This design was run with modified .lib files in place of the original ASAP7 PDK's. Gate delays, capacitances and power were changed (see the excerpt below), so these are not the results of the original ASAP7. The PDK's .lef, .gds and wire RC files are unchanged.

--- config.mk ---
export PLATFORM = asap7
export DESIGN_NAME = down_counter_dec
export DESIGN_NICKNAME = d
export VERILOG_FILES = /design/src/rtl/down_counter_dec.sv
export SDC_FILE = /design/constraint.sdc
export NUM_CORES = 1
export LEC_CHECK = 0
export ABC_AREA = 1
export BUFFER_PORTS_ARGS = -buffer_cell BUFx2_ASAP7_75t_R
export CAP_MARGIN = 20
export CELL_PAD_IN_SITES_DETAIL_PLACEMENT = 1
export CELL_PAD_IN_SITES_GLOBAL_PLACEMENT = 2
export CORE_MARGIN = 0.75
export CORE_UTILIZATION = 32
export CORNER = WC
export DETAILED_ROUTE_END_ITERATION = 7
export PLACE_DENSITY = 0.76
export SYNTH_ARGS = -nofsm -noshare
export SYNTH_HDL_FRONTEND = slang
export SYNTH_SLANG_ARGS = --single-unit
export WC_NLDM_LIB_FILES = /design/modified/asap7sc7p5t_AO_RVT_SS_nldm_211120.lib /design/modified/asap7sc7p5t_INVBUF_RVT_SS_nldm_220122.lib /design/modified/asap7sc7p5t_OA_RVT_SS_nldm_211120.lib /design/modified/asap7sc7p5t_SIMPLE_RVT_SS_nldm_211120.lib /design/modified/asap7sc7p5t_SEQ_RVT_SS_nldm_220123.lib
--- constraint.sdc ---
# times in ps, capacitances in fF
create_clock -name clk -period 270 [get_ports clk]
set_input_delay 0 -clock clk [delete_from_list [all_inputs] [get_ports clk]]
set_output_delay 0 -clock clk [all_outputs]
set_load 5 [all_outputs]
--- src/rtl/down_counter_dec.sv ---
// Registered down-counting decrementor with borrow/underflow reporting.
// Optional DEC_SATURATE_EN: a decrement at zero holds at zero instead of wrapping to MAXV.
module down_counter_dec #(
    parameter int unsigned WIDTH = 4
) (
    input  logic             clk,
    input  logic             rst,
    input  logic             load,
    input  logic [WIDTH-1:0] load_val,
    input  logic             dec_en,
    input  logic             clr_uf,
    output logic [WIDTH-1:0] count,
    output logic             zero,
    output logic             busy,
    output logic             underflow,
    output logic             sticky_uf
);

    localparam int unsigned MAXV = (1 << WIDTH) - 1;

    typedef enum logic [1:0] {
        IDLE,
        RUN,
        EXPIRED
    } state_t;

    state_t           state_q, state_d;
    logic [WIDTH-1:0] count_q, count_d;
    logic             zero_q, zero_d;
    logic             busy_q, busy_d;
    logic             underflow_q, underflow_d;
    logic             sticky_uf_q, sticky_uf_d;

    logic             borrow;
    logic [WIDTH-1:0] dec_val;

    // Next-state and next-output logic; load beats dec_en, reset is applied in the register.
    always_comb begin
        state_d     = state_q;
        count_d     = count_q;
        underflow_d = 1'b0;
        sticky_uf_d = sticky_uf_q & ~clr_uf;

        {borrow, dec_val} = {1'b0, count_q} - (WIDTH + 1)'(1);

        if (load) begin
            count_d = load_val;
            state_d = (load_val == '0) ? EXPIRED : RUN;
        end else if (dec_en) begin
            case (state_q)
                RUN: begin
                    count_d = dec_val;
                    if (count_q == WIDTH'(1)) begin
                        state_d = EXPIRED;
                    end
                end
                EXPIRED: begin
                    // count is 0 here, so the subtraction always borrows
                    underflow_d = borrow;
                    sticky_uf_d = 1'b1;
`ifdef DEC_SATURATE_EN
                    count_d     = '0;
                    state_d     = EXPIRED;
`else
                    count_d     = WIDTH'(MAXV);
                    state_d     = RUN;
`endif
                end
                default: begin
                    count_d = count_q;
                end
            endcase
        end

        zero_d = (count_d == '0);
        busy_d = (state_d == RUN);
    end

    always_ff @(posedge clk) begin
        if (rst) begin
            state_q     <= IDLE;
            count_q     <= '0;
            zero_q      <= 1'b1;
            busy_q      <= 1'b0;
            underflow_q <= 1'b0;
            sticky_uf_q <= 1'b0;
        end else begin
            state_q     <= state_d;
            count_q     <= count_d;
            zero_q      <= zero_d;
            busy_q      <= busy_d;
            underflow_q <= underflow_d;
            sticky_uf_q <= sticky_uf_d;
        end
    end

    assign count     = count_q;
    assign zero      = zero_q;
    assign busy      = busy_q;
    assign underflow = underflow_q;
    assign sticky_uf = sticky_uf_q;

endmodule

--- asap7_excerpts/config.mk ---
# Some lines of asap7/config.mk
# A value set with ?= is a default, which the design's own settings replace.
export DONT_USE_CELLS          = *x1p*_ASAP7* *xp*_ASAP7*
export DONT_USE_CELLS          += SDF* ICG*
export PLACE_DENSITY ?= 0.60
export MIN_ROUTING_LAYER       ?= M2
export MIN_CLK_ROUTING_LAYER   ?= M4
export MAX_ROUTING_LAYER       ?= M7
--- asap7_excerpts/tech.lef ---
# Some lines of asap7/lef/asap7_tech_1x_201209.lef
LAYER M2
  TYPE ROUTING ;
  DIRECTION HORIZONTAL ;
  WIDTH 0.018 ;
  PITCH 0.045 0.036 ;
END M2
LAYER M3
  TYPE ROUTING ;
  DIRECTION VERTICAL ;
  PITCH 0.036 ;
  WIDTH 0.018 ;
END M3
LAYER M4
  TYPE ROUTING ;
  DIRECTION HORIZONTAL ;
  PITCH 0.048 ;
  WIDTH 0.024 ;
END M4
LAYER M5
  TYPE ROUTING ;
  DIRECTION VERTICAL ;
  PITCH 0.048 ;
  WIDTH 0.024 ;
END M5
LAYER M6
  TYPE ROUTING ;
  DIRECTION HORIZONTAL ;
  PITCH 0.064 ;
  WIDTH 0.032 ;
END M6
LAYER M7
  TYPE ROUTING ;
  DIRECTION VERTICAL ;
  PITCH 0.064 ;
  WIDTH 0.032 ;
  TYPE ROUTING ;
  DIRECTION VERTICAL ;
END M7
# Some lines of asap7/lef/asap7sc7p5t_28_R_1x_220121a.lef
SITE asap7sc7p5t
  CLASS CORE ;
  SIZE 0.054 BY 0.270 ;
END asap7sc7p5t
--- asap7_excerpts/setRC.tcl ---
# Some lines of asap7/setRC.tcl
# Resistance in kohm and capacitance in fF, per um of wire. Final timing uses extracted values instead.
set_layer_rc -layer M2 -resistance 4.62311E-02 -capacitance 1.84542E-01
set_layer_rc -layer M3 -resistance 3.63251E-02 -capacitance 1.53955E-01
set_layer_rc -layer M4 -resistance 2.03083E-02 -capacitance 1.89434E-01
set_layer_rc -layer M5 -resistance 1.93005E-02 -capacitance 1.71593E-01
set_layer_rc -layer M6 -resistance 1.18619E-02 -capacitance 1.76146E-01
set_layer_rc -layer M7 -resistance 1.25311E-02 -capacitance 1.47030E-01
set_wire_rc -signal -resistance 3.23151E-02 -capacitance 1.73323E-01
set_wire_rc -clock -resistance 5.13971E-02 -capacitance 1.44549E-01
--- asap7_excerpts/modified/cells.lib ---
/* Modified .lib (not the original ASAP7 values) */
/* Excerpt of the modified library that the flow read. It holds, for a selection of cell families,
   the type with the most total area after synthesis of run 1. It also covers part of the worst
   setup path after layout of run 1. Some of that path's arcs have their delay table, with only the
   index points near the path's slews and loads. Further tables are examples, with their first few
   index points only. Units and nominal conditions, the same in each file, are given once. Other
   cells, attributes and tables are omitted. */
/* /design/modified/asap7sc7p5t_AO_RVT_SS_nldm_211120.lib (modified) */
library (asap7sc7p5t_AO_RVT_SS_nldm_211120) {
  delay_model : table_lookup;
  capacitive_load_unit (1,ff);
  leakage_power_unit : "1pW";
  time_unit : "1ps";
  voltage_unit : "1V";
  nom_voltage : 0.63;
  lu_table_template (delay_template_7x7_x1) {
    variable_1 : input_net_transition;
    variable_2 : total_output_net_capacitance;
  }
  cell (AOI21x1_ASAP7_75t_R) {
    area : 0.11664;
    leakage_power () {
      value : 759.683;
    }
    pin (Y) {
      direction : output;
      function : "(!A1 * !B) + (!A2 * !B)";
      max_capacitance : 23.04;
      timing () {
        related_pin : "A1";
        timing_sense : negative_unate;
        timing_type : combinational;
        cell_rise (delay_template_7x7_x1) {
          index_1 ("5, 10");
          index_2 ("0.36, 0.72, 1.44");
          values ( \
            "11.5627, 13.9226, 18.4664", \
            "12.7041, 15.0811, 19.6907" \
          );
        }
      }
    }
    pin (A1) {
      direction : input;
      capacitance : 0.772088;
      rise_capacitance : 0.765607;
      fall_capacitance : 0.772088;
    }
    pin (A2) {
      direction : input;
      capacitance : 0.664014;
      rise_capacitance : 0.664014;
      fall_capacitance : 0.662327;
    }
    pin (B) {
      direction : input;
      capacitance : 0.799762;
      rise_capacitance : 0.799762;
      fall_capacitance : 0.79818;
    }
  }
}
/* /design/modified/asap7sc7p5t_INVBUF_RVT_SS_nldm_220122.lib (modified) */
library (asap7sc7p5t_INVBUF_RVT_SS_nldm_211120) {
  lu_table_template (delay_template_7x7_x1) {
    variable_1 : input_net_transition;
    variable_2 : total_output_net_capacitance;
  }
  cell (BUFx2_ASAP7_75t_R) {
    area : 0.0729;
    pin (Y) {
      direction : output;
      function : "A";
      max_capacitance : 92.16;
      timing () {
        related_pin : "A";
        timing_sense : positive_unate;
        timing_type : combinational;
        cell_fall (delay_template_7x7_x1) {
          index_1 ("10, 20, 40");
          index_2 ("1.44, 2.88");
          values ( \
            "27.2882, 31.5962", \
            "30.6513, 34.9745", \
            "37.19, 41.5203" \
          );
        }
      }
    }
    pin (A) {
      direction : input;
      capacitance : 0.4052;
      rise_capacitance : 0.4052;
      fall_capacitance : 0.4051;
    }
  }
  cell (BUFx4f_ASAP7_75t_R) {
    area : 0.11664;
    leakage_power () {
      value : 1621.88;
    }
    pin (Y) {
      direction : output;
      function : "A";
      max_capacitance : 184.32;
    }
    pin (A) {
      direction : input;
      capacitance : 0.75889;
      rise_capacitance : 0.75889;
      fall_capacitance : 0.758254;
    }
  }
  cell (INVx1_ASAP7_75t_R) {
    area : 0.04374;
    leakage_power () {
      value : 339.436;
    }
    pin (Y) {
      direction : output;
      function : "!A";
      max_capacitance : 46.08;
    }
    pin (A) {
      direction : input;
      capacitance : 0.434075;
      rise_capacitance : 0.434075;
      fall_capacitance : 0.433584;
    }
  }
  cell (INVx2_ASAP7_75t_R) {
    area : 0.05832;
    pin (Y) {
      direction : output;
      function : "!A";
      max_capacitance : 92.16;
      timing () {
        related_pin : "A";
        timing_sense : negative_unate;
        timing_type : combinational;
        cell_rise (delay_template_7x7_x1) {
          index_1 ("40, 80, 160");
          index_2 ("2.88, 5.76");
          values ( \
            "23.9595, 33.2713", \
            "32.0627, 45.1749", \
            "42.4295, 60.6782" \
          );
        }
      }
    }
    pin (A) {
      direction : input;
      capacitance : 0.83202;
      rise_capacitance : 0.83202;
      fall_capacitance : 0.830738;
    }
  }
}
/* /design/modified/asap7sc7p5t_OA_RVT_SS_nldm_211120.lib (modified) */
library (asap7sc7p5t_OA_RVT_SS_nldm_211120) {
  lu_table_template (delay_template_7x7_x1) {
    variable_1 : input_net_transition;
    variable_2 : total_output_net_capacitance;
  }
  power_lut_template (power_template_7x7_x1) {
    variable_1 : input_transition_time;
    variable_2 : total_output_net_capacitance;
  }
  cell (OAI21x1_ASAP7_75t_R) {
    area : 0.11664;
    leakage_power () {
      value : 744.592;
    }
    pin (Y) {
      direction : output;
      function : "(!A1 * !A2) + (!B)";
      max_capacitance : 46.08;
      timing () {
        related_pin : "A1";
        timing_sense : negative_unate;
        timing_type : combinational;
        cell_rise (delay_template_7x7_x1) {
          index_1 ("20, 40, 80");
          index_2 ("0.72, 1.44, 2.88");
          values ( \
            "13.2929, 16.4656, 22.7841", \
            "16.9264, 20.6921, 26.9426", \
            "21.6621, 26.5377, 34.9802" \
          );
        }
      }
      internal_power () {
        related_pin : "B";
        when : "(!A1 * A2)";
        rise_power (power_template_7x7_x1) {
          index_1 ("5, 10");
          index_2 ("0.72, 1.44");
          values ( \
            "0.291551, 0.295198", \
            "0.286368, 0.290008" \
          );
        }
      }
    }
    pin (A1) {
      direction : input;
      capacitance : 0.760898;
      rise_capacitance : 0.760898;
      fall_capacitance : 0.753675;
    }
    pin (A2) {
      direction : input;
      capacitance : 0.647032;
      rise_capacitance : 0.647032;
      fall_capacitance : 0.645649;
    }
    pin (B) {
      direction : input;
      capacitance : 0.863994;
      rise_capacitance : 0.863314;
      fall_capacitance : 0.863994;
    }
  }
}
/* /design/modified/asap7sc7p5t_SIMPLE_RVT_SS_nldm_211120.lib (modified) */
library (asap7sc7p5t_SIMPLE_RVT_SS_nldm_211120) {
  lu_table_template (delay_template_7x7_x1) {
    variable_1 : input_net_transition;
    variable_2 : total_output_net_capacitance;
  }
  power_lut_template (power_template_7x7_x1) {
    variable_1 : input_transition_time;
    variable_2 : total_output_net_capacitance;
  }
  cell (AND3x1_ASAP7_75t_R) {
    area : 0.08748;
    leakage_power () {
      value : 753.9;
    }
    pin (Y) {
      direction : output;
      function : "(A * B * C)";
      max_capacitance : 46.08;
      timing () {
        related_pin : "A";
        timing_sense : positive_unate;
        timing_type : combinational;
        cell_rise (delay_template_7x7_x1) {
          index_1 ("5, 10, 20");
          index_2 ("0.72, 1.44, 2.88");
          values ( \
            "16.8288, 19.8902, 25.2012", \
            "17.464, 20.5073, 25.8336", \
            "18.9201, 21.9724, 27.2949" \
          );
        }
      }
    }
    pin (A) {
      direction : input;
      capacitance : 0.537695;
      rise_capacitance : 0.536105;
      fall_capacitance : 0.537695;
    }
    pin (B) {
      direction : input;
      capacitance : 0.50091;
      rise_capacitance : 0.50091;
      fall_capacitance : 0.491944;
    }
    pin (C) {
      direction : input;
      capacitance : 0.500136;
      rise_capacitance : 0.500136;
      fall_capacitance : 0.489437;
    }
  }
  cell (NAND2x1_ASAP7_75t_R) {
    area : 0.08748;
    leakage_power () {
      value : 540.547;
    }
    pin (Y) {
      direction : output;
      function : "(!A) + (!B)";
      max_capacitance : 46.08;
      timing () {
        related_pin : "A";
        timing_sense : negative_unate;
        timing_type : combinational;
        cell_rise (delay_template_7x7_x1) {
          index_1 ("5, 10");
          index_2 ("0.72, 1.44, 2.88");
          values ( \
            "11.6241, 15.3099, 22.5263", \
            "12.9009, 16.6184, 23.8647" \
          );
        }
      }
      internal_power () {
        related_pin : "B";
        rise_power (power_template_7x7_x1) {
          index_1 ("5, 10");
          index_2 ("0.72, 1.44");
          values ( \
            "0.128512, 0.132532", \
            "0.123234, 0.128267" \
          );
        }
      }
    }
    pin (A) {
      direction : input;
      capacitance : 0.610433;
      rise_capacitance : 0.610433;
      fall_capacitance : 0.588997;
    }
    pin (B) {
      direction : input;
      capacitance : 0.610133;
      rise_capacitance : 0.610072;
      fall_capacitance : 0.610133;
    }
  }
  cell (NOR2x1_ASAP7_75t_R) {
    area : 0.08748;
    leakage_power () {
      value : 635.689;
    }
    pin (Y) {
      direction : output;
      function : "(!A * !B)";
      max_capacitance : 46.08;
      timing () {
        related_pin : "B";
        timing_sense : negative_unate;
        timing_type : combinational;
        cell_fall (delay_template_7x7_x1) {
          index_1 ("20, 40");
          index_2 ("1.44, 2.88, 5.76");
          values ( \
            "14.0751, 19.2781, 29.5727", \
            "18.8352, 24.7687, 35.0735" \
          );
        }
      }
    }
    pin (A) {
      direction : input;
      capacitance : 0.667546;
      rise_capacitance : 0.648295;
      fall_capacitance : 0.667546;
    }
    pin (B) {
      direction : input;
      capacitance : 0.678514;
      rise_capacitance : 0.678514;
      fall_capacitance : 0.677291;
    }
  }
  cell (OR2x2_ASAP7_75t_R) {
    area : 0.08748;
    leakage_power () {
      value : 1049.92;
    }
    pin (Y) {
      direction : output;
      function : "(A) + (B)";
      max_capacitance : 92.16;
      timing () {
        related_pin : "A";
        timing_sense : positive_unate;
        timing_type : combinational;
        cell_rise (delay_template_7x7_x1) {
          index_1 ("5, 10, 20");
          index_2 ("1.44, 2.88");
          values ( \
            "16.698, 20.0945", \
            "17.9033, 21.2966", \
            "20.1873, 23.5718" \
          );
        }
      }
    }
    pin (A) {
      direction : input;
      capacitance : 0.312202;
      rise_capacitance : 0.306664;
      fall_capacitance : 0.312202;
    }
    pin (B) {
      direction : input;
      capacitance : 0.321302;
      rise_capacitance : 0.321302;
      fall_capacitance : 0.320638;
    }
  }
  cell (XOR2x1_ASAP7_75t_R) {
    area : 0.17496;
    leakage_power () {
      value : 2102.59;
    }
    pin (Y) {
      direction : output;
      function : "(A * !B) + (!A * B)";
      max_capacitance : 46.08;
      timing () {
        related_pin : "A";
        timing_sense : positive_unate;
        timing_type : combinational;
        when : "!B";
        cell_rise (delay_template_7x7_x1) {
          index_1 ("5, 10, 20");
          index_2 ("0.72, 1.44");
          values ( \
            "15.8542, 19.0671", \
            "17.003, 20.2145", \
            "19.303, 22.4764" \
          );
        }
      }
    }
    pin (A) {
      direction : input;
      capacitance : 0.929003;
      rise_capacitance : 0.929003;
      fall_capacitance : 0.918238;
    }
    pin (B) {
      direction : input;
      capacitance : 0.934078;
      rise_capacitance : 0.934078;
      fall_capacitance : 0.903454;
    }
  }
}
/* /design/modified/asap7sc7p5t_SEQ_RVT_SS_nldm_220123.lib (modified) */
library (asap7sc7p5t_SEQ_RVT_SS_nldm_220123) {
  lu_table_template (delay_template_7x7) {
    variable_1 : input_net_transition;
    variable_2 : total_output_net_capacitance;
  }
  power_lut_template (passive_power_template_7x1) {
    variable_1 : input_transition_time;
  }
  cell (DFFHQNx1_ASAP7_75t_R) {
    area : 0.2916;
    leakage_power () {
      value : 2203.77;
    }
    pin (QN) {
      direction : output;
      function : "IQN";
      max_capacitance : 46.08;
      timing () {
        related_pin : "CLK";
        timing_sense : non_unate;
        timing_type : rising_edge;
        cell_fall (delay_template_7x7) {
          index_1 ("20, 40");
          index_2 ("2.88, 5.76, 11.52");
          values ( \
            "79.4811, 95.2948, 121.14", \
            "85.1505, 100.967, 126.859" \
          );
        }
      }
    }
    pin (CLK) {
      direction : input;
      capacitance : 0.366243;
      rise_capacitance : 0.366185;
      fall_capacitance : 0.366243;
      internal_power () {
        when : "(!D * !QN)";
        fall_power (passive_power_template_7x1) {
          index_1 ("5, 10");
          values ( \
            "0.32945, 0.327915" \
          );
        }
      }
    }
    pin (D) {
      direction : input;
      capacitance : 0.430275;
      rise_capacitance : 0.430275;
      fall_capacitance : 0.425299;
    }
    ff (IQN,IQNN) {
      clocked_on : "CLK";
      next_state : "!D";
    }
  }
}
(results with the modified .lib)
Cells and area after synthesis of run 1, for the excerpt's cell types
{"lib_cell": "DFFHQNx1", "count": 10, "area_um2": 2.916}
{"lib_cell": "OAI21x1", "count": 14, "area_um2": 1.633}
{"lib_cell": "NAND2x1", "count": 8, "area_um2": 0.700}
{"lib_cell": "INVx1", "count": 10, "area_um2": 0.437}
{"lib_cell": "NOR2x1", "count": 5, "area_um2": 0.437}
{"lib_cell": "INVx2", "count": 7, "area_um2": 0.408}
{"lib_cell": "AND3x1", "count": 4, "area_um2": 0.350}
{"lib_cell": "AOI21x1", "count": 3, "area_um2": 0.350}
{"lib_cell": "OR2x2", "count": 4, "area_um2": 0.350}
{"lib_cell": "XOR2x1", "count": 1, "area_um2": 0.175}
{"lib_cell": "BUFx4f", "count": 1, "area_um2": 0.117}
{"lib_cell": "BUFx2", "count": 1, "area_um2": 0.073}
{"lib_cell": "types not in the excerpt (12)", "count": 14, "area_um2": 1.545}
{"lib_cell": "all cells", "count": 82, "area_um2": 9.492}

Slew, load and delay along the final worst setup path of run 1
With extracted wires. A load is pins plus wire; the timer also models wire resistance, so a delay can differ from the table's value at that load.
{"block": "layout_path_start", "kind": "reg2reg", "launch_clk_at_ps": 48.7}
{"lib_cell": "DFFHQNx1", "pins": "CLK to QN", "edge_in_out": "rise to fall", "input_wire_delay_ps": 0.0, "input_transition_ps": 22.5, "fanout": 5, "load_cap_fF": 4.95, "cell_delay_ps": 91.3, "t_out_ps": 140.0}
{"lib_cell": "INVx2", "pins": "A to Y", "edge_in_out": "fall to rise", "input_wire_delay_ps": 0.4, "input_transition_ps": 64.6, "fanout": 4, "load_cap_fF": 2.90, "cell_delay_ps": 29.0, "t_out_ps": 169.4}
{"lib_cell": "NOR2x1", "pins": "B to Y", "edge_in_out": "rise to fall", "input_wire_delay_ps": 0.2, "input_transition_ps": 34.7, "fanout": 3, "load_cap_fF": 2.56, "cell_delay_ps": 22.0, "t_out_ps": 191.5}
{"lib_cell": "OAI21x1", "pins": "A1 to Y", "edge_in_out": "fall to rise", "input_wire_delay_ps": 0.2, "input_transition_ps": 33.3, "fanout": 1, "load_cap_fF": 0.71, "cell_delay_ps": 15.6, "t_out_ps": 207.4}
{"lib_cell": "OAI21x1", "pins": "A2 to Y", "edge_in_out": "rise to fall", "input_wire_delay_ps": 0.1, "input_transition_ps": 18.4, "fanout": 1, "load_cap_fF": 1.03, "cell_delay_ps": 10.8, "t_out_ps": 218.3}
{"lib_cell": "OAI21x1", "pins": "A2 to Y", "edge_in_out": "fall to rise", "input_wire_delay_ps": 0.1, "input_transition_ps": 17.8, "fanout": 2, "load_cap_fF": 1.31, "cell_delay_ps": 15.0, "t_out_ps": 233.4}
{"lib_cell": "OAI21x1", "pins": "B to Y", "edge_in_out": "rise to fall", "input_wire_delay_ps": 0.1, "input_transition_ps": 20.8, "fanout": 1, "load_cap_fF": 0.57, "cell_delay_ps": 10.7, "t_out_ps": 244.2}
{"lib_cell": "BUFx2", "pins": "A to Y", "edge_in_out": "fall to fall", "input_wire_delay_ps": 0.0, "input_transition_ps": 10.5, "fanout": 1, "load_cap_fF": 0.90, "cell_delay_ps": 25.8, "t_out_ps": 270.1}
{"lib_cell": "OAI21x1", "pins": "A2 to Y", "edge_in_out": "fall to rise", "input_wire_delay_ps": 0.1, "input_transition_ps": 11.2, "fanout": 1, "load_cap_fF": 0.50, "cell_delay_ps": 10.4, "t_out_ps": 280.6}
{"block": "layout_path_end", "arrival_ps": 280.6, "required_time_ps": 305.2, "slack_ps": 24.5}

(results with the modified .lib)
==> out/results.ini, run 1 <==
[yosys]
synth.cells.most_frequent=OAI21x1, DFFHQNx1, INVx1
synth_warnings=1
synth_top_area_frac=0.307
synthFlopType=DFFHQNx1
synth_async_sr_flop_share=0
syn_avg_cell_area_um2=0.116
synth.yosys.seq_area_share=0.307
ys_types=24
syn_nets=91
synthTopCellsByArea=DFFHQNx1, OAI21x1, NAND2x1
yosysTopAreaCell=DFFHQNx1
yosys.cell_count.top_type=OAI21x1
synth-seq-cells=10
syn_area_um2=9.49
synthCells=82

[power]
p_per_area_mw_per_mm2=5270
p_comb_frac=0.335
power_frac_clock=0.222
power.leakage_nw=68.0
power.share.sequential=0.442
p_sw_mw=0.0246
internal-power_mw=0.0416
switching_share=0.372
peakVddDrop_uv=1840

[floorplanning]
die_h_um=6.95
io_pins=17
design.core.area_um2=27.7
num_rows=19
die_width_um=6.95
start_util=0.343
die-area_um2=48.2

[sta]
fmax_mhz=4070
clock_skew_ps=3.04
finalSetupViolations=0
setup_ws_ps=24.5
rsz0062_at_grt=false
relSlewSlack=0.765
tightest_slew_ps=75.2
finalMaxSlewViolations=0
final.period_utilization=0.909
tns_ps=0
fin_crit_ps=245
hold_viol_final=0

[drt]
wl_um=178
via_per_inst=5.00
route.detailed.drc=0
wire_per_inst_um=1.20
drt_iter0_drc=17
firstDrtPassIters=2
detail-route-antenna-nets=0
vias=740

[clock_network]
cts_buffer_depth=2
cts_setup_buffers=0
h-tree-depth=1
clock_sinks=10
cts_tree=done
clockRootBuffer=BUFx2
clkTransAtPathRegs_ps=24
cts_buffers=3
clk_latency_ps=49

[global_routing]
track_usage=0.0502
grt_max_degree=11
grt_overflow=0
first_global_vias=792
grt_pass1_wl_um=314

[critical_path]
crit-reg2reg-launch=state_q[0]
crit_type=flop to flop
startpoint_type=flop
critical_path.endpoint_type=flop
startpoint=state_q[0]
cp_max_fo=5
arrival_ps=281
slowest_stage=DFFHQNx1
cp_cell_sequence=INVx2, NOR2x1, OAI21x1, OAI21x1, OAI21x1, OAI21x1, BUFx2, OAI21x1
cp_common_cell=OAI21x1
critPathMaxStageDelay_ps=91
critPathRequiredTime_ps=305

[final_layout]
regArea_um2=2.92
nFillCells=200
multiInputGateArea_um2=5.38
final_nets=121
fin_cells=148
utilization=0.454
antenna_cells=0
drive_above_1_share=0.436
area_growth_pct=32.6

[place]
gp_congestion=0.474
dp_slack_ps=40.0
dp_cells=133
hpwl_um=148
portBuffers=16

[hold_path]
hold_class=input pin to flop
hp-start=load_val[2]

[flow_run]
drv_cap=0

[run_status]
outcome=finished clean

-- logic make-up (layout without fill, tap and decap cells) --
group                  Yosys count  count (layout)  share of synthesized area
AND/OR/NAND/NOR                 31              31                      0.320
buffers and inverters           21              49                      0.126
AO/OA/AOI/OAI                   19              19                      0.229
flip-flops                      10              10                      0.307
XOR/XNOR                         1               1                     0.0184
-- worst paths after layout --
path                            cells past startpoint   endpoint  slack [ps]
worst max register to register                      8       zero          25
worst min register to register                      1  underflow          72
worst max-delay path                                8       zero          25
worst min-delay path                                5   count[2]           2
-- layout make-up --
cell class / count / area share
Multi-Input combinational cell: 51 / 0.428
Sequential cell: 10 / 0.232
Timing Repair Buffer: 28 / 0.162
Tap cell: 38 / 0.0881
Inverter: 18 / 0.0730
Clock buffer: 3 / 0.0174
-- per-stage QoR --
stage          hold WS (ps)  area (um^2)  power, mW
2_1_floorplan         -6.87         9.49     0.0465
3_3_place_gp           27.8         11.5     0.0507
3_5_place_dp           26.7         11.5     0.0508
4_1_cts               0.232         12.5     0.0666
5_1_grt                1.68         12.6     0.0697
6_report               2.45         12.6     0.0663
-- worst max-delay path, delay by kind of cell (launching register included) --
kind,cells,cell delay [ps]
compound gates,5,63
buf+inv,2,55
flops,1,91
simple gates,1,22
-- cells in the final DEF, fill, tap and decap left out, drive strengths merged, types with 2 or more instances in the layout --
cell type  count
AND3           5
NAND2          9
AND5           2
BUF           31
NOR2           5
AND2           2
OAI21         14
INV           18
AOI21          3
DFFHQN        10
OR2            4
-- sequential cells by signal, indices dropped and copies added (netlist names) --
register / count
busy: 1
count: 4
state_q: 2
sticky_uf: 1
underflow: 1
zero: 1
-- routing by layer --
layer,wire (um),part of all wire,global-route usage
M2,76,0.43,0.109
M3,88,0.49,0.101
M4,7,0.039,0.0111
M5,6,0.034,0.0239
M6,0,0,0
M7,0,0,0
-- timing repair --
item,4_1_cts,5_1_grt
endpoints found under the hold margin,10,1
resized for setup,0,0
hold buffers,11,1
-- power groups by stage --
stage	logic (mW)	registers (mW)	clock network [mW]
6_report	0.0222	0.0293	0.0147
5_1_grt	0.0238	0.0295	0.0164
4_1_cts	0.0223	0.0293	0.0150
3_5_place_dp	0.0207	0.0301	0
3_3_place_gp	0.0207	0.0301	0
2_1_floorplan	0.0172	0.0293	0
Power figures use the tool's default switching activity.
==> run 2: changes to the inputs <==
- CORE_MARGIN: 0.75 -> 1.5
- CTS_CLUSTER_DIAMETER: unset -> 15
- HOLD_SLACK_MARGIN: unset -> 6.0
(results with the modified .lib)
==> out/results.ini, run 2 (synthesis gave the netlist of run 1 again) <==
[floorplanning]
die_h_um=8.45  ; +22%
io_pins=17  ; unchanged
die-area_um2=71.3  ; +48%
num_rows=19  ; unchanged
design.core.area_um2=27.7  ; unchanged
die_width_um=8.45  ; +22%
start_util=0.343  ; unchanged

[final_layout]
mostFrequentLayoutCells=BUFx2, OAI21x1, INVx1, DFFHQNx1, NAND2x1
final_nets=127  ; +5.0%
drive_above_1_share=0.466  ; +0.0292
area_growth_pct=37.2
utilization=0.470  ; +0.0158
fin_cells=154  ; +4.1%
mostFrequentLayoutCell=BUFx2
antenna_cells=0  ; unchanged
fin_area_um2=13.0  ; +3.5%
largest_reg_flops=4  ; unchanged

[sta]
fin_crit_ps=245  ; -0.625 ps
final.period_utilization=0.907  ; -0.00231
relSlewSlack=0.767  ; +0.00183
clock_skew_ps=3.54  ; +0.505 ps
tns_ps=0  ; unchanged
tightest_slew_ps=74.6  ; -0.586 ps
hold_viol_final=0  ; unchanged
finalSetupViolations=0  ; unchanged
rsz0062_at_grt=false
setup_ws_ps=25.1  ; +0.625 ps
whs_ps=7.07  ; +4.62 ps
finalMaxSlewViolations=0  ; unchanged
fmax_mhz=4080  ; +0.26%

[drt]
drt-m2-wl_um=76  ; unchanged
m4_length_um=14  ; +100%
wire_per_inst_um=1.29  ; +6.9%
wl_um=198  ; +11%
detail-route-antenna-nets=0  ; unchanged
drt_iter0_drc=3  ; -14
vias=773  ; +4.5%
dr_wl_m3_um=93  ; +5.7%
route.detailed.drc=0  ; unchanged
via_per_inst=5.02  ; +0.39%
firstDrtPassIters=2  ; unchanged

[critical_path]
arrival_ps=281  ; about the same
cp_common_cell=OAI21x1
crit_type=flop to flop
critPathRequiredTime_ps=306  ; about the same
cp_max_fo=5  ; unchanged
startpoint_type=flop
cp_cell_sequence=INVx2, NOR2x1, OAI21x1, OAI21x1, OAI21x1, OAI21x1, BUFx2, OAI21x1
crit_family=flip-flops
critical_path.endpoint_type=flop
critPathMaxStageDelay_ps=91  ; about the same
slowest_stage=DFFHQNx1
crit_buf_inv=2  ; unchanged

[clock_network]
clkTransAtPathRegs_ps=22  ; -2 ps
cts_tree=done
clockRootBuffer=BUFx2
h-tree-depth=1  ; unchanged
cts_buffer_depth=2  ; unchanged
cts_buffers=3  ; unchanged
cts_resized=0  ; unchanged
clock_sinks=10  ; unchanged
clk_latency_ps=51  ; about the same

[place]
dp_cells=133  ; unchanged
gp_congestion=0.476  ; +0.53%
portBuffers=16  ; unchanged
dp_slack_ps=39.9  ; -0.0931 ps
placed_cell_area_um2=11.5  ; unchanged
hpwl_um=162  ; +9.1%

[flow_run]
drv_cap=0  ; unchanged

[run_status]
outcome=finished clean

[power]
p_per_area_mw_per_mm2=5150  ; -2.1%
power_mw=0.0671  ; +1.3%
peakVddDrop_uv=1860  ; +0.62%
power.leakage_nw=71.1  ; +4.6%

[global_routing]
grt_overflow=0  ; unchanged
grt_pass1_wl_um=328  ; +4.5%
track_usage=0.0380  ; -0.0122
first_global_vias=814  ; +2.8%
grt_max_degree=11  ; unchanged

[hold_path]
hold_class=input pin to flop

run 2: changes by cell type in the layout (fill, tap and decap cells not counted), sizes merged:
cell	previous run	this run
BUF	31	37
run 2: worst paths after layout:
kind,from,depth (start not counted),slack (ps),endpoint
worst max-delay path,state_q[0],8,25,zero
worst min-delay path,rst,4,7,state_q[0]
worst max register to register,state_q[0],8,25,zero
worst min register to register,count[3],1,74,underflow
run 2: final cells by class:
class / count / area [um^2]
timing repair buffer: 34 / 2.48
multi-input combinational: 51 / 5.38
sequential: 10 / 2.92
fill: 214 / 14.7
clock buffer: 3 / 0.219
tap: 38 / 1.11
inverter: 18 / 0.919
run 2: per-layer routing:
layer	up-vias	part of all wire	track usage
M1	329	-	-
M2	403	0.38	0.0703
M3	30	0.47	0.0725
M4	11	0.071	0.0136
M5	0	0.071	0.0313
M6	0	0	0
M7	-	0	0
run 2: timing repair:
item	in CTS	in global routing
setup buffers	0	0
hold buffers	18	0
endpoints found under the hold margin	10	0
setup endpoints to repair	0	0
run 2: worst min-delay path: stages:
cell and delay [ps]:
BUFx2 17, BUFx2 21, INVx1 19, AND3x2 17
run 2: report_power, final:
part	total, mW	internal (mW)	leakage, nW	switching (mW)
combinational	0.0229	0.00961	50.2	0.0133
clock	0.0149	0.00567	1.22	0.00924
sequential	0.0293	0.0269	19.7	0.00241
==> run 3: changes to the inputs <==
- CORE_UTILIZATION: 32 -> 34
- CTS_BUF_LIST: unset -> BUFx4_ASAP7_75t_R BUFx8_ASAP7_75t_R
- PLACE_DENSITY: 0.76 -> 0.8
(results with the modified .lib)
==> out/results.ini, run 3 (synthesis gave the netlist of run 1 again) <==
[drt]
wl_um=205  ; +3.5%
via_per_inst=4.98  ; -0.77%
detail-route-antenna-nets=0  ; unchanged
route.detailed.drc=0  ; unchanged
vias=787  ; +1.8%
wire_per_inst_um=1.30  ; +0.91%
drt_iter0_drc=16  ; +13
firstDrtPassIters=2  ; unchanged

[floorplanning]
die_h_um=8.28  ; -1.9%
num_rows=19  ; unchanged
die-area_um2=68.6  ; -3.8%
start_util=0.353  ; +0.0106
die_width_um=8.28  ; -1.9%
design.core.area_um2=26.9  ; -3.0%
io_pins=17  ; unchanged

[clock_network]
cts_buffer_depth=2  ; unchanged
clkTransAtPathRegs_ps=20  ; -2 ps
cts_buffers=3  ; unchanged
h-tree-depth=1  ; unchanged
cts_tree=done
cts_resized=0  ; unchanged
clock_sinks=10  ; unchanged
clk_latency_ps=61  ; +11 ps
clockRootBuffer=BUFx4

[critical_path]
cp_max_fo=5  ; unchanged
reg2reg_depth=8  ; unchanged
startpoint_type=flop
arrival_ps=294  ; +12 ps
critPathRequiredTime_ps=317  ; +11 ps
critical_path.endpoint_type=flop
crit_type=flop to flop

[place]
dp_cells=133  ; unchanged
portBuffers=16  ; unchanged
gp_congestion=0.487  ; +2.1%
hpwl_um=159  ; -1.7%

[global_routing]
first_global_vias=823  ; +1.1%
grt_max_degree=11  ; unchanged
grt_pass1_wl_um=358  ; +9.1%
track_usage=0.0407  ; +0.00274
grt_overflow=0  ; unchanged

[power]
power.leakage_nw=75.1  ; +5.5%
p_per_area_mw_per_mm2=5890  ; +14%
peakVddDrop_uv=2520  ; +36%

[final_layout]
largest_reg_flops=4  ; unchanged
antenna_cells=0  ; unchanged
final_nets=130  ; +2.4%
area_growth_pct=42.2
fin_cells=158  ; +2.6%
mostFrequentLayoutCells=BUFx2, OAI21x1, INVx1, DFFHQNx1, NAND2x1
mostFrequentLayoutCell=BUFx2
drive_above_1_share=0.483  ; +0.0178

[sta]
whs_ps=6.76  ; -0.311 ps
relSlewSlack=0.758  ; -0.00886
rsz0062_at_grt=false
tightest_slew_ps=77.4  ; +2.83 ps
clock_skew_ps=1.79  ; -1.75 ps
finalMaxSlewViolations=0  ; unchanged
tns_ps=0  ; unchanged
hold_viol_final=0  ; unchanged
finalSetupViolations=0  ; unchanged
fin_crit_ps=246  ; +1.53 ps
fmax_mhz=4060  ; -0.62%
final.period_utilization=0.913  ; +0.00568

[run_status]
outcome=finished clean

[hold_path]
hold_depth=5  ; +1
hold_class=input pin to flop

[flow_run]
drv_cap=0  ; unchanged

run 3: worst paths after layout:
kind / from / endpoint / slack, ps
max: state_q[0] / zero / 24
min: load / busy / 7
max reg2reg: state_q[0] / zero / 24
min reg2reg: count[3] / underflow / 75
run 3: per-layer routing:
metal | global-route usage | wire length [um]
M7 | 0 | 0
M6 | 0 | 0
M5 | 0.0153 | 9
M4 | 0.0216 | 17
M3 | 0.0865 | 107
M2 | 0.0741 | 70
run 3: power by group:
part / total [mW] / switching (mW) / internal [mW]
Clock: 0.0269 / 0.0108 / 0.0161
Sequential: 0.0293 / 0.00244 / 0.0269
Combinational: 0.0233 / 0.0134 / 0.00982
Total: 0.0795 / 0.0266 / 0.0528
run 3: layout make-up:
cell class,count,area (um^2)
clock buffer,4,0.481
fill,212,13.4
inverter,18,0.919
multi-input combinational,51,5.38
sequential,10,2.92
tap,38,1.11
timing repair buffer,37,2.70
run 3: per-stage QoR:
| stage | instance area, um^2 | utilization | total power, mW | worst slack, ps |
|---|---|---|---|---|
| floorplan | 9.49 | - | 0.0465 | 58.6 |
| global placement | 11.5 | 0.428 | 0.0508 | 43.4 |
| detailed placement | 11.5 | 0.428 | 0.0508 | 40.9 |
| CTS | 13.5 | 0.502 | 0.0804 | 23.9 |
| global route | 13.5 | 0.502 | 0.0833 | 10.6 |
| finish | 13.5 | 0.502 | 0.0795 | 23.6 |
run 3: repair_timing:
action                    CTS  global route
hold endpoints to repair   10             0
hold buffers               21             0
setup buffers               0             0
run 3: critical path, cell delays in order (launching register included):
cell and delay, ps:
DFFHQNx1 92, INVx2 30, NOR2x1 22, OAI21x1 16, OAI21x1 10, OAI21x1 15
OAI21x1 11, BUFx2 26, OAI21x1 10
